`config.mk`:
```
export PLATFORM = ihp-sg13g2
export DESIGN_NAME = fm_audio_decim
export DESIGN_NICKNAME = d
export VERILOG_FILES = /design/src/rtl/fm_audio_decim.sv
export SDC_FILE = /design/constraint.sdc
export NUM_CORES = 1
export LEC_CHECK = 0
export BUFFER_PORTS_ARGS = -buffer_cell sg13g2_buf_2
export CAP_MARGIN = 10
export CELL_PAD_IN_SITES_DETAIL_PLACEMENT = 0
export CELL_PAD_IN_SITES_GLOBAL_PLACEMENT = 1
export CORE_ASPECT_RATIO = 1.2
export CORE_MARGIN = 24
export CORE_UTILIZATION = 40
export CTS_BUF_LIST = sg13g2_buf_2 sg13g2_buf_4 sg13g2_buf_8
export DETAILED_ROUTE_END_ITERATION = 16
export PLACE_DENSITY_LB_ADDON = 0.1
export SYNTH_ARGS = -nofsm -noshare
export SYNTH_HDL_FRONTEND = slang
export SYNTH_SLANG_ARGS = --single-unit
```
`constraint.sdc`:
```
create_clock -name clk -period 2.3 [get_ports clk]
set_input_delay 0.345 -clock clk [delete_from_list [all_inputs] [get_ports clk]]
set_output_delay 0.345 -clock clk [all_outputs]
set_load 0.005 [all_outputs]
```
`src/rtl/fm_audio_decim.sv`:
```
// FM audio decimator: accumulate-and-dump by DECIM, optional DC block, saturation to OUT_W, show-ahead FIFO.
// Build option: define FM_AUDIO_DCBLOCK_EN to enable the leaky DC-removal integrator.
`timescale 1ns/1ps
module fm_audio_decim #(
  parameter int DECIM      = 64,
  parameter int LOG2_DECIM = 6,
  parameter int OUT_W      = 12,
  parameter int DC_SHIFT   = 10,
  parameter int FIFO_DEPTH = 8,
  parameter int MUTE_N     = 16
) (
  input  logic                          clk,
  input  logic                          rst,
  input  logic                          in_valid,
  input  logic signed [15:0]            in_data,
  output logic                          out_valid,
  input  logic                          out_ready,
  output logic signed [OUT_W-1:0]       out_data,
  output logic [$clog2(FIFO_DEPTH):0]   fifo_level,
  output logic                          overflow,
  input  logic                          clr_ovf
);

  localparam int ACC_W = 16 + LOG2_DECIM;
  localparam int AW    = $clog2(FIFO_DEPTH);
  localparam int MW    = (MUTE_N > 0) ? $clog2(MUTE_N + 1) : 1;
  localparam int SH    = 16 - OUT_W;
  localparam logic signed [16:0] Z_MAX = 17'((1 << (OUT_W - 1)) - 1);
  localparam logic signed [16:0] Z_MIN = 17'(-(1 << (OUT_W - 1)));

  if (DECIM != (1 << LOG2_DECIM)) begin : g_bad_decim
    $error("DECIM must equal 2**LOG2_DECIM");
  end
  if (DC_SHIFT < 1) begin : g_bad_dc_shift
    $error("DC_SHIFT must be at least 1");
  end

  logic signed [ACC_W-1:0] acc;
  logic signed [ACC_W-1:0] acc_sum;
  logic [LOG2_DECIM-1:0]   cnt;
  logic signed [15:0]      avg;
  logic                    avg_vld;

  assign acc_sum = acc + ACC_W'(in_data);

  always_ff @(posedge clk) begin
    if (rst) begin
      acc     <= '0;
      cnt     <= '0;
      avg     <= '0;
      avg_vld <= 1'b0;
    end else begin
      avg_vld <= 1'b0;
      if (in_valid) begin
        cnt <= cnt + 1'b1;
        if (&cnt) begin
          avg     <= 16'(acc_sum >>> LOG2_DECIM);
          avg_vld <= 1'b1;
          acc     <= '0;
        end else begin
          acc <= acc_sum;
        end
      end
    end
  end

  logic signed [15:0]      dc_int;
  logic signed [16:0]      y;
  logic signed [16:0]      z_full;
  logic signed [OUT_W-1:0] z_sat;
  logic [MW-1:0]           mute_cnt;
  logic                    muted;
  logic                    push;
  logic signed [OUT_W-1:0] push_data;

  always_comb begin
    y      = 17'(avg) - 17'(dc_int);
    z_full = y >>> SH;
    if (z_full > Z_MAX)      z_sat = Z_MAX[OUT_W-1:0];
    else if (z_full < Z_MIN) z_sat = Z_MIN[OUT_W-1:0];
    else                     z_sat = z_full[OUT_W-1:0];
  end

  assign muted     = mute_cnt < MW'(MUTE_N);
  assign push      = avg_vld;
  assign push_data = muted ? '0 : z_sat;

`ifdef FM_AUDIO_DCBLOCK_EN
  localparam int DC_W = 17 + DC_SHIFT;
  logic signed [DC_W-1:0] dc_acc;

  assign dc_int = 16'(dc_acc >>> DC_SHIFT);

  // Estimator keeps integrating during mute so it has settled when audio is released.
  always_ff @(posedge clk) begin
    if (rst)          dc_acc <= '0;
    else if (avg_vld) dc_acc <= dc_acc + DC_W'(y);
  end
`else
  assign dc_int = '0;
`endif

  always_ff @(posedge clk) begin
    if (rst)                 mute_cnt <= '0;
    else if (push && muted)  mute_cnt <= mute_cnt + 1'b1;
  end

  logic signed [OUT_W-1:0] mem [FIFO_DEPTH];
  logic [AW-1:0]           wr_ptr;
  logic [AW-1:0]           rd_ptr;
  logic signed [OUT_W-1:0] last_pop;
  logic                    full;
  logic                    pop;
  logic                    wr_en;

  assign out_valid = fifo_level != '0;
  assign full      = fifo_level == (AW + 1)'(FIFO_DEPTH);
  assign pop       = out_valid && out_ready;
  assign wr_en     = push && (!full || pop);
  assign out_data  = out_valid ? mem[rd_ptr] : last_pop;

  always_ff @(posedge clk) begin
    if (wr_en) mem[wr_ptr] <= push_data;
  end

  always_ff @(posedge clk) begin
    if (rst) begin
      wr_ptr     <= '0;
      rd_ptr     <= '0;
      fifo_level <= '0;
      last_pop   <= '0;
      overflow   <= 1'b0;
    end else begin
      if (wr_en) wr_ptr <= wr_ptr + 1'b1;
      if (pop) begin
        rd_ptr   <= rd_ptr + 1'b1;
        last_pop <= mem[rd_ptr];
      end
      case ({wr_en, pop})
        2'b10:   fifo_level <= fifo_level + 1'b1;
        2'b01:   fifo_level <= fifo_level - 1'b1;
        default: fifo_level <= fifo_level;
      endcase
      // A fresh drop outranks a clear in the same cycle.
      if (push && !wr_en) overflow <= 1'b1;
      else if (clr_ovf)   overflow <= 1'b0;
    end
  end

endmodule
```
---- Word level (Yosys, flattened, before mapping) ----
Memory sizes are Yosys's and may differ from the RTL's. A register that Yosys moved wholly into a read port is not among the register bits.
Index checks and enable logic that the tools add are counted.
word-level totals
  input port bits ......................... 21
  memories ................................ 1
  bits in latches ......................... 0
  bits in writable memories ............... 96
  register bits after elaboration ......... 73
  bits in read-only memories .............. 0
  logic and storage cells ................. 51
memories
  memory  words  bits a word  read ports  clocked after memory_dff  wr ports  line  RTL
  mem     8      12           1           1                         1         108   logic signed [OUT_W-1:0] mem [FIFO_DEPTH];
operators by class
  shifts and indexed selects .............. 0
  divide/modulo/power cells ............... 0
  order comparisons ....................... 3
  multiplexer cells ....................... 13
  $mul .................................... 0
  reduce and logical (&&, ||, !) cells .... 13
  equality and inequality tests ........... 3
  bitwise gates (word level) .............. 1
  add/sub/neg operators ................... 7
operator list
  cell                                                 count
  2-to-1 mux 12 bit                                    4
  adder 22 x 16 -> 22 bit                              1
  2-to-1 mux 22 bit                                    1
  > comparator 12 bit, second input constant           1
  < comparator 12 bit, second input constant           1
  case mux 4 bit (2 select lines)                      1
  AND reduction 7 bit                                  1
  adder 3 x 1 -> 3 bit, second input constant          2
  adder 6 x 1 -> 6 bit, second input constant          1
  2-to-1 mux 3 bit                                     2
  AND reduction 6 bit                                  1
  adder 5 x 1 -> 5 bit, second input constant          1
  < comparator 5 bit, second input constant            1
  2-to-1 mux 1 bit                                     5
  adder 4 x 1 -> 4 bit, second input constant          1
  equality test 4 bit, second input constant           1
  logical AND 1 bit                                    4
  nonzero test 2 bit                                   2
  nonzero test 4 bit                                   1
  subtractor 4 x 1 -> 4 bit, second input constant     1
  equality test 2 x 1 -> 1 bit, second input constant  1
  equality test 2 bit, second input constant           1
  logical NOT 1 bit                                    2
  OR reduction 2 bit                                   1
  2 further kinds                                      2

---- Depth between registers and ports, before layout ----
Gate-level depths: netlist of run 1.
  depth in word-level cells ............... 7
  depth in mapped cells ................... 14
  depth with buffers taken out ............ 10

---- Worst setup path after synthesis of run 1 ----
OpenSTA, ideal clock, no wires.
  path type ............................... input-to-reg
  start point ............................. in in_data[8]
  end point ............................... reg avg[13]
  setup slack ............................. 285 ps
  data arrival time ....................... 1899 ps
  stages on the path ...................... 14
  buffers on the path ..................... 4
  setup time .............................. 116 ps
  path through ............................ buf_1 a22oi_1 nor3_1 or4_1 buf_4 or3_1 a21o_1 buf_4 nand4_1 nand4_1 buf_4 mux2_2 and4_2 or3_1
between the ends
  word-level cells in the longest chain between the ends .. 1
ends and longest elaborated chain
  item                     line  RTL
  start: declaration       15    input logic signed [15:0] in_data,
  adder 22 x 16 -> 22 bit  44    assign acc_sum = acc + ACC_W'(in_data);
  end signal: assignment   57    avg <= 16'(acc_sum >>> LOG2_DECIM);
  end: declaration         41    logic signed [15:0] avg;
No other way between the ends.
A chain may end at the register's enable or synchronous reset.

---- Worst setup path after layout of run 1 ----
  start point ............................. reg acc[1]
  end point ............................... reg avg[10]
between the ends
  word-level cells in the longest chain between the ends .. 1
ends and longest elaborated chain
  item                      line  RTL
  start: declaration        38    logic signed [ACC_W-1:0] acc;
  start signal: assignment  61    acc <= acc_sum;
  adder 22 x 16 -> 22 bit   44
No other way between the ends.

==> run_results.csv, run 1 <==
group,metric,value,unit
floorplanning,fp.dieH,269.2,um
yosys,yosysSeqAreaShare,50.48,%
sta,fmax,0.4920,GHz
outcome,outcome,"finished, violations left",
yosys,synth-compound-area-share,5.116,%
critical_path,crit_path_end_kind,"register",
final_layout,drive_gt1_share,10.58,%
sta,max_slew_margin,83.86,%
placement,dpl.cell_count,1021,
critical_path,startpoint_type,"register",
final_layout,layout.nets,1093,
final_layout,diodes,0,
pwr,total_power,7.182,mW
critical_path,crit_buf_inv,1,
pwr,power_switching_share,17.33,%
floorplanning,core_area,39610,sq um
drt,viasPerCell,5.643,
pwr,p_leak,1383,nW
cts,tritoncts,"done",
cts,hold_buffers,0,
floorplanning,io_pins,39,
sta,drv_slew,0,
sta,fin_crit,2032,ps
critical_path,r2r_cells,11,
critical_path,critPathKind,"register to register",
sta,holdWs,278.9,ps
yosys,synth_area,16300,sq um
yosys,synth_top_area_share,50.48,%
yosys,synthXorXnorAreaFrac,3.650,%
sta,min_period_over_period,88.37,%
flow_run,maxCapViolations,0,
drt,drtIter0Drc,192,
placement,place.port_buffers,38,
yosys,yosys_register_bits,168,
grt,overflow,0,
grt,first_global_vias,6495,
yosys,synth_comb_area_leader,"multiplexers",
hold_path,hp-class,"input pin to register",
final_layout,synthToLayoutAreaGrowth,15.55,%
yosys,synth_most_common_cell,"dfrbpq_1",
yosys,synth_top_area_cell,"dfrbpq_1",
critical_path,critPathArrivalTime,2220,ps
yosys,netlist_top_cells_count,"168 x dfrbpq_1, 126 x mux2_1, 81 x nor2_1",
final_layout,finalNonFillerCells,1078,
critical_path,slowest_delay,250,ps
pwr,pwr-share-clk,34.0,%
cts,cts.sinks,168,
floorplanning,row_count,57,
pwr,pwr_density_cell,381.2,nW/um^2
yosys,yosysWarnings,1,
grt,grt_util_all_layers,5.918,%
cts,clk_latency,310,ps
pwr,p_comb_share,8.2,%
outcome,violations,"fanout limit",
cts,htree_levels,5,
critical_path,worstReg2RegEnd,"avg[10]",
grt,antenna_found_initial,0,
critical_path,worstPathMaxFanout,7,
sta,worst_slew_pin_slew,404.7,ps
grt,grt_max_degree,17,
pwr,internal_power,5.936,mW
sta,rsz0062_at_grt,"no",
yosys,yosys.area_share.simple,14.87,%
critical_path,crit_chain,"a22oi_1 > nor2_1 > a221oi_1 > a221oi_1 > a21o_1 > nand4_1 > nand4_1 > buf_1 > mux2_2 > nor4_1 > or3_1",
cts,numCtsBuffers,49,
sta,skew,8.411,ps
critical_path,critPathTopFamily,"compound AO/OA/AOI/OAI gates",
cts,cts-resized-gates,0,
grt,grt_first_pass_wirelength,42.98,mm
critical_path,critPathSlowestCell,"dfrbpq_1",
cts,path_clk_slew,30,ps
floorplanning,die_w,232.3,um
yosys,synth.area.mux_share,20.37,%
pwr,ir_drop,16.44,mV
drt,vias,6083,
placement,hpwlAfterDp,20.66,mm
yosys,synth-main-ff-cell,"dfrbpq_1",
critical_path,timing.rr.start,"acc[1]",
drt,wl,27.46,mm
drt,post-route-drc-count,0,
hold_path,worstHoldPathCells,4,
drt,detail-route-antenna-nets,0,
yosys,syn_area_per_cell,19.69,sq um
sta,hold_viol,0,
yosys,synth_cells,828,
pwr,seqPwrFrac,57.8,%
hold_path,worstHoldStart,"clr_ovf",
sta,drv_fanout,1,
cts,clock_path_buffers,3,
hold_path,min_to,"overflow",
critical_path,r2r_slack,270,ps
yosys,yosysUniqueCellTypes,40,
floorplanning,dieArea,62530,sq um
placement,gp_congestion,0.4821,
sta,setup_viol,0,
sta,tns,0,ps
floorplanning,tap-cell-count,0,
critical_path,required,2490,ps
cts,root_buffer,"buf_8",
pwr,netSwitchingPower,1.244,mW
yosys,synth.area.top_cells,"dfrbpq_1 50%, mux2_1 14%, mux4_1 5.6%",
floorplanning,initial_core_util,41.16,%
drt,post_drt_wl_per_cell,25.47,um
cts,cts_setup_buffers,0,
drt,dr.pass1.iters,4,
logic make-up after synthesis:
kind of cell,count (synthesis)
muxes,156
buffers and inverters,106
and+or+nand+nor,274
AOI/OAI and AO/OA,82
other,1
xor gates and xnor gates,41
DFF,168
layout make-up:
| cell class | count | area, sq um |
|---|---|---|
| Sequential cell | 168 | 8230 |
| Tie cell | 168 | 1219 |
| Inverter | 26 | 143.3 |
| Clock buffer | 49 | 1156 |
| Fill cell | 2325 | 20770 |
| Clock inverter | 8 | 43.55 |
| Timing Repair Buffer | 106 | 872.7 |
| Multi-Input combinational cell | 553 | 7174 |
through the flow:
step / setup slack [ps] / instance area [sq um] / util [%]
floorplan: 285.0 / 17520 / -
global placement: 147.3 / 17640 / 44.53
detailed placement: 114.1 / 17640 / 44.53
CTS: 275.5 / 18840 / 47.56
global route: 113.0 / 18840 / 47.56
finish: 267.6 / 18840 / 47.56
placed cells by master (no fill, tap or decap), types with 2 or more instances in the layout:
cell / instances
tiehi: 168
nor2_1: 81
a22oi_1: 13
nand3_1: 27
nor4_1: 9
nor2b_1: 9
or4_1: 2
a221oi_1: 5
nand4_1: 9
nand2b_1: 4
mux4_1: 24
mux2_1: 126
buf_1: 60
dfrbpq_1: 168
inv_1: 33
a21oi_2: 4
buf_2: 44
and3_1: 6
xnor2_1: 29
nor2_2: 3
a21o_1: 5
nor3_1: 29
and2_1: 20
buf_8: 50
or3_1: 12
o21ai_1: 30
a21oi_1: 25
nand2_1: 48
nand3b_1: 2
mux2_2: 6
and4_1: 3
xor2_1: 12
or2_1: 5
state kept, by name, summed over array words and instances (netlist names), named ones only:
signal / count
mem: 96
acc: 22
avg: 12
last_pop: 12
cnt: 6
mute_cnt: 5
fifo_level: 4
rd_ptr: 3
wr_ptr: 3
avg_vld: 1
overflow: 1
worst max-delay path by stage:
| stage | start | endpoint | slack, ps | cells past startpoint |
|---|---|---|---|---|
| 5_1_grt | acc[1] | avg[10] | 110 | 11 |
| 6_report | acc[1] | avg[10] | 270 | 11 |
| 2_1_floorplan | in_data[8] | avg[13] | 280 | 14 |
| 3_3_place_gp | in_data[1] | avg[13] | 150 | 12 |
| 4_1_cts | acc[1] | avg[10] | 280 | 11 |
| 3_5_place_dp | in_data[1] | avg[10] | 110 | 12 |
power groups by stage:
stage	combinational [mW]	clock (mW)	sequential (mW)
6_report	0.592	2.44	4.15
3_5_place_dp	0.599	0	4.19
3_3_place_gp	0.599	0	4.18
2_1_floorplan	0.514	0	4.15
5_1_grt	0.666	2.62	4.16
4_1_cts	0.602	2.49	4.15
worst min-delay path: stages:
cell,delay [ps]
buf_2,50
inv_1,30
a22oi_1,80
nor2_1,40
routing by layer:
metal / global-route usage [%] / wire, um / share of wire [%]
Metal2: 14.75 / 15230 / 55
Metal5: 0 / 0 / 0
Metal3: 9.469 / 12030 / 44
Metal4: 0 / 193 / 0.70
No activity file was read; power rests on OpenSTA's default activity.
==> run 2: changes to the inputs <==
- ABC_AREA: default -> 1
==> run 2 against run 1 <==
The run still ends with fanout limit unresolved. Global-route usage rose by 0.65 points. Fmax down 2.7%. Combinational power grew 98%. Register-to-register slack improved by 80 ps. Die area shrank 4.6%. Area after synthesis decreased by 5.7%.
==> run_results.csv, run 2 <==
group,metric,value,unit
outcome,outcome,"finished, violations left",
outcome,violations,"fanout limit",
hold_path,worstHoldPathCells,3,
sta,min_period_over_period,90.79,%
critical_path,critPathMostFrequentCell,"o21ai_1",
yosys,synth_cells,1029,
drt,post-route-drc-count,0,
grt,antenna_found_initial,0,
pwr,total_power,7.910,mW
final_layout,multi_input_area,6227,sq um
yosys,synth_top_area_share,53.52,%
critical_path,r2r_slack,350,ps
cts,clk_latency,310,ps
pwr,pwr-share-clk,30.9,%
floorplanning,fp.dieH,262.8,um
cts,path_clk_slew,30,ps
drt,viasPerCell,5.334,
grt,grt_first_pass_wirelength,45.38,mm
yosys,yosysUniqueCellTypes,29,
placement,dp_slack,152.3,ps
sta,holdWs,245.8,ps
cts,tritoncts,"done",
final_layout,reg.largest.list,"mem (96), acc (22)",
floorplanning,tap-cell-count,0,
yosys,netlist_top_cells_count,"203 x o21ai_1, 197 x nand2_1, 168 x dfrbpq_1",
cts,hold_buffers,0,
grt,overflow,0,
yosys,synthXorXnorAreaFrac,2.549,%
placement,gp_congestion,0.4710,
critical_path,timing.rr.start,"acc[0]",
pwr,p_leak,1286,nW
cts,numCtsBuffers,49,
final_layout,diodes,0,
pwr,p_comb_share,14.8,%
pwr,ir_drop,4.233,mV
cts,cts.sinks,168,
final_layout,regArea,8230,sq um
pwr,seqPwrFrac,54.2,%
critical_path,crit_path_end_kind,"output pin",
flow_run,maxCapViolations,0,
critical_path,critPathKind,"register to output pin",
drt,wl,28.59,mm
final_layout,postLayoutCellArea,18330,sq um
critical_path,worstReg2RegEnd,"acc[21]",
yosys,synth_comb_area_leader,"simple AND/OR/NAND/NOR gates",
critical_path,worstPathMaxFanout,8,
pwr,netSwitchingPower,1.661,mW
drt,dr.pass1.iters,4,
sta,fmax,0.4789,GHz
hold_path,worstHoldStart,"clr_ovf",
final_layout,utilization,48.50,%
sta,setup_ws,211.8,ps
critical_path,critPathSlowestCell,"o21ai_1",
final_layout,finalNonFillerCells,1314,
sta,hold_viol,0,
placement,dpl_cell_area,17120,sq um
yosys,synth_area,15380,sq um
yosys,synth.area.mux_share,0,%
yosys,synth-compound-area-share,17.19,%
critical_path,crit_chain,"inv_1 > buf_2 > buf_1 > o21ai_1 > o21ai_1 > o21ai_1 > a21oi_1 > buf_2",
yosys,yosys_register_bits,168,
yosys,syn_area_per_cell,14.94,sq um
final_layout,drive_gt1_share,9.361,%
placement,dpl.cell_count,1255,
grt,grt_max_degree,17,
cts,root_buffer,"buf_8",
pwr,internal_power,6.248,mW
floorplanning,core_area,37800,sq um
floorplanning,die_w,227.0,um
cts,clock_path_buffers,3,
yosys,yosysWarnings,1,
yosys,synth_top_area_cell,"dfrbpq_1",
final_layout,layout.nets,1329,
drt,vias,7009,
grt,grt_util_all_layers,6.566,%
yosys,synth_most_common_cell,"o21ai_1",
critical_path,startpoint_type,"register",
pwr,power_switching_share,20.99,%
drt,drtIter0Drc,297,
sta,rsz0062_at_grt,"no",
floorplanning,dieArea,59650,sq um
critical_path,slowest_delay,270,ps
critical_path,r2r_cells,25,
final_layout,largest_reg_flops,96,
final_layout,final_common_cell,"o21ai_1",
drt,post_drt_wl_per_cell,21.75,um
final_layout,synthToLayoutAreaGrowth,19.21,%
yosys,synth-main-ff-cell,"dfrbpq_1",
sta,fin_crit,2088,ps
pwr,pwr_density_cell,431.5,nW/um^2
sta,tns,0,ps
final_layout,fill_cells,2295,
sta,skew,6.390,ps
floorplanning,io_pins,39,
yosys,synth.area.top_cells,"dfrbpq_1 54%, o21ai_1 12%, nand2_1 9.3%",
placement,place.port_buffers,38,
final_layout,top_register,"mem",
hold_path,min_to,"overflow",
floorplanning,initial_core_util,40.68,%
critical_path,critPathArrivalTime,1740,ps
critical_path,required,1960,ps
grt,first_global_vias,7093,
sta,worst_slew_pin_slew,473.6,ps
sta,drv_slew,0,
drt,detail-route-antenna-nets,0,
placement,hpwlAfterDp,21.65,mm
sta,drv_fanout,1,
final_layout,final_cell_mix,"203 x o21ai_1, 197 x nand2_1, 168 x dfrbpq_1, 168 x tiehi, 90 x inv_1",
sta,setup_viol,0,
hold_path,hp-class,"input pin to register",
yosys,yosys.area_share.simple,20.76,%
cts,htree_levels,5,
sta,max_slew_margin,81.11,%
yosys,yosysSeqAreaShare,53.52,%
floorplanning,row_count,56,
==> run 2: changes by cell type in the layout (fill, tap and decap cells not counted), sizes merged, moves of 13 or more <==
cell / previous run / this run
nand2b: 4 / 33
mux2: 132 / 0
and2: 20 / 3
buf: 155 / 171
xnor2: 29 / 14
nand3: 27 / 48
nor3: 29 / 11
o21ai: 30 / 203
nor2: 84 / 70
a21oi: 29 / 82
nand2: 48 / 217
inv: 34 / 92
or3: 13 / 0
mux4: 24 / 0
==> run 2: cell type report <==
class | count | area share (%)
flip-flops and latches | 168 | 44.90
multi-input cells | 715 | 33.97
tie cells | 168 | 6.651
clock buffers | 49 | 6.305
repair buffers | 122 | 5.424
inverters | 84 | 2.514
clock inverters | 8 | 0.2376
==> run 2: worst max-delay path: cells and delay by family (launching register included) <==
kind                   cells  cell delay [ps]
buffers and inverters      4              600
AOI/OAI and AO/OA          4              580
DFF                        1              260
==> run 2: cells by family (layout without fill, tap and decap cells) <==
family	Yosys count	after routing
flops	168	168
compound gates	289	289
buf+inv	145	263
simple gates	399	399
other cells	1	168
xor+xnor	27	27
==> run 2: worst max-delay path by stage <==
stage,to,cells past startpoint
finish,out_data[1],8
global placement,acc[21],26
detailed placement,acc[21],26
global route,out_data[8],9
floorplan,acc[21],25
CTS,out_data[9],9
==> run 2: power by group through the flow <==
stage          Clock (mW)  Sequential, mW  Combinational (mW)
2_1_floorplan           0            4.30               0.737
3_3_place_gp            0            4.32                1.19
3_5_place_dp            0            4.33                1.20
4_1_cts              2.50            4.29                1.20
5_1_grt              2.63            4.31                1.36
6_report             2.44            4.29                1.17
==> run 2: repair_timing <==
item	in CTS	in global routing
setup buffers	0	2
gates resized for setup	0	0
hold endpoints to repair	0	0
endpoints found under the setup margin	0	1
==> run 2: routing by layer <==
layer / routed length [um] / global-route usage, %
Metal2: 16360 / 17.16
Metal3: 11720 / 9.874
Metal4: 503 / 0
Metal5: 0 / 0
==> run 3: changes to the inputs <==
--- a/config.mk
+++ b/config.mk
@@ -8,3 +8,2 @@
 export ABC_AREA = 1
-export BUFFER_PORTS_ARGS = -buffer_cell sg13g2_buf_2
 export CAP_MARGIN = 10
@@ -17,2 +16,3 @@
 export DETAILED_ROUTE_END_ITERATION = 16
+export DONT_BUFFER_PORTS = 1
 export PLACE_DENSITY_LB_ADDON = 0.1
==> constraint.sdc (replaced) <==
create_clock -name clk -period 2.3 [get_ports clk]
set_input_delay 0.115 -clock clk [delete_from_list [all_inputs] [get_ports clk]]
set_output_delay 0.115 -clock clk [all_outputs]
set_load 0.005 [all_outputs]
==> run 3 against run 2 <==
The flow still finishes with violations (fanout limit). Non-clock buffer count decreased by 40. Final cell count is 3.0% lower. Register-to-register slack barely moved. Core utilization shrank 0.90 points. Via count fell by 0.63%. Fmax is 6.8% higher. Clock power about the same. Critical endpoint is now acc[21]. Largest cell class unchanged.
==> run_results.csv, run 3 (synthesized netlist as in run 2, its figures left out) <==
group,metric,value,unit
outcome,outcome,"finished, violations left",
outcome,violations,"fanout limit",
placement,dpl_cell_area,16670,sq um
drt,dr.pass1.iters,4,
cts,clock_path_buffers,3,
floorplanning,initial_core_util,40.68,%
critical_path,r2r_cells,25,
sta,fmax,0.5114,GHz
floorplanning,row_count,56,
floorplanning,io_pins,39,
hold_path,worstHoldStart,"rst",
sta,skew,6.189,ps
critical_path,timing.rr.start,"acc[0]",
cts,cts.sinks,168,
final_layout,synthToLayoutAreaGrowth,16.99,%
final_layout,fill_cells,2281,
critical_path,worstReg2RegEnd,"acc[21]",
critical_path,critPathSlowestCell,"dfrbpq_1",
sta,setup_ws,344.5,ps
sta,tns,0,ps
cts,htree_levels,5,
placement,dp_slack,360.1,ps
drt,wl,28.01,mm
sta,hold_viol,0,
sta,min_period_over_period,85.02,%
grt,first_global_vias,7132,
floorplanning,die_w,227.0,um
final_layout,drive_gt1_share,6.122,%
final_layout,reg.largest.list,"mem (96), acc (22)",
sta,drv_slew,0,
final_layout,postLayoutCellArea,17990,sq um
final_layout,final_common_cell,"o21ai_1",
hold_path,hp-class,"input pin to register",
placement,gp_congestion,0.4726,
critical_path,critPathKind,"register to register",
cts,numCtsBuffers,49,
pwr,p_leak,1309,nW
cts,cts_setup_buffers,0,
placement,hpwlAfterDp,20.87,mm
final_layout,regArea,8230,sq um
grt,antenna_found_initial,0,
hold_path,min_to,"cnt[2]",
critical_path,required,2480,ps
floorplanning,tap-cell-count,0,
sta,holdWs,28.64,ps
pwr,ir_drop,12.59,mV
grt,grt_max_degree,36,
drt,post_drt_wl_per_cell,21.99,um
sta,worst_slew_pin_slew,482.1,ps
hold_path,worstHoldPathCells,3,
sta,max_slew_margin,80.77,%
placement,dpl.cell_count,1207,
cts,clk_latency,300,ps
cts,path_clk_slew,30,ps
critical_path,critPathMostFrequentCell,"nand2_2",
critical_path,worstPathMaxFanout,4,
drt,post-route-drc-count,0,
final_layout,final_cell_mix,"203 x o21ai_1, 197 x nand2_1, 168 x dfrbpq_1, 168 x tiehi, 90 x inv_1",
drt,viasPerCell,5.467,
final_layout,top_register,"mem",
final_layout,diodes,0,
sta,fin_crit,1955,ps
pwr,pwr_density_cell,429.5,nW/um^2
sta,drv_fanout,1,
grt,grt_util_all_layers,6.367,%
placement,place.port_buffers,0,
grt,grt_first_pass_wirelength,44.22,mm
critical_path,crit_path_end_kind,"register",
floorplanning,core_area,37800,sq um
drt,detail-route-antenna-nets,0,
critical_path,critPathArrivalTime,2130,ps
cts,root_buffer,"buf_8",
sta,setup_viol,0,
floorplanning,dieArea,59650,sq um
final_layout,largest_reg_flops,96,
drt,drtIter0Drc,225,
critical_path,startpoint_type,"register",
drt,vias,6965,
critical_path,r2r_slack,340,ps
sta,rsz0062_at_grt,"no",
grt,overflow,0,
flow_run,maxCapViolations,0,
critical_path,slowest_delay,200,ps
floorplanning,fp.dieH,262.8,um
final_layout,multi_input_area,6227,sq um
final_layout,finalNonFillerCells,1274,
cts,tritoncts,"done",
final_layout,layout.nets,1289,
==> run 3: stage by stage <==
step                util (%)  total power [mW]
floorplan                  -             5.038
global placement       44.11             5.320
detailed placement     44.11             5.323
CTS                    47.50             7.801
global route           47.60             8.092
finish                 47.60             7.727
==> run 3: routing by layer <==
layer | track usage, % | vias to the layer above | wire length, um
Metal5 | 0 | - | 0
Metal4 | 0.1174 | 0 | 487
Metal3 | 10.25 | 47 | 12170
Metal2 | 15.66 | 3102 | 15350
Metal1 | - | 3816 | -
==> run 3: area by class of cell <==
type | instances | area share (%)
inverter | 84 | 2.562
tie | 168 | 6.778
clock buffer | 49 | 6.425
timing repair buffer | 82 | 3.631
multi-input combinational | 715 | 34.61
clock inverter | 8 | 0.2421
sequential | 168 | 45.75
==> run 3: worst max-delay path: cells and delay by family (launching register included) <==
kind,cells,cell delay (ps)
xor gates and xnor gates,1,110
and+or+nand+nor,22,1310
AOI/OAI and AO/OA,2,230
DFF,1,200
==> run 3: report_power, final <==
group | total (mW) | internal (mW) | switching, mW
sequential | 4.29 | 4.21 | 0.0870
clock | 2.44 | 1.57 | 0.874
combinational | 0.989 | 0.329 | 0.660
total | 7.73 | 6.10 | 1.62
==> run 3: timing repair <==
item,4_1_cts,5_1_grt
hold buffers,5,0
setup endpoints to repair,0,0
hold endpoints to repair,37,0
gates resized for setup,0,0
==> run 3: worst max path at each step <==
| stage | start | to | cells after the start |
|---|---|---|---|
| floorplan | acc[0] | acc[21] | 25 |
| global placement | acc[0] | acc[21] | 25 |
| detailed placement | acc[0] | acc[21] | 25 |
| CTS | acc[0] | acc[21] | 25 |
| global route | acc[0] | acc[21] | 25 |
| finish | acc[0] | acc[21] | 25 |
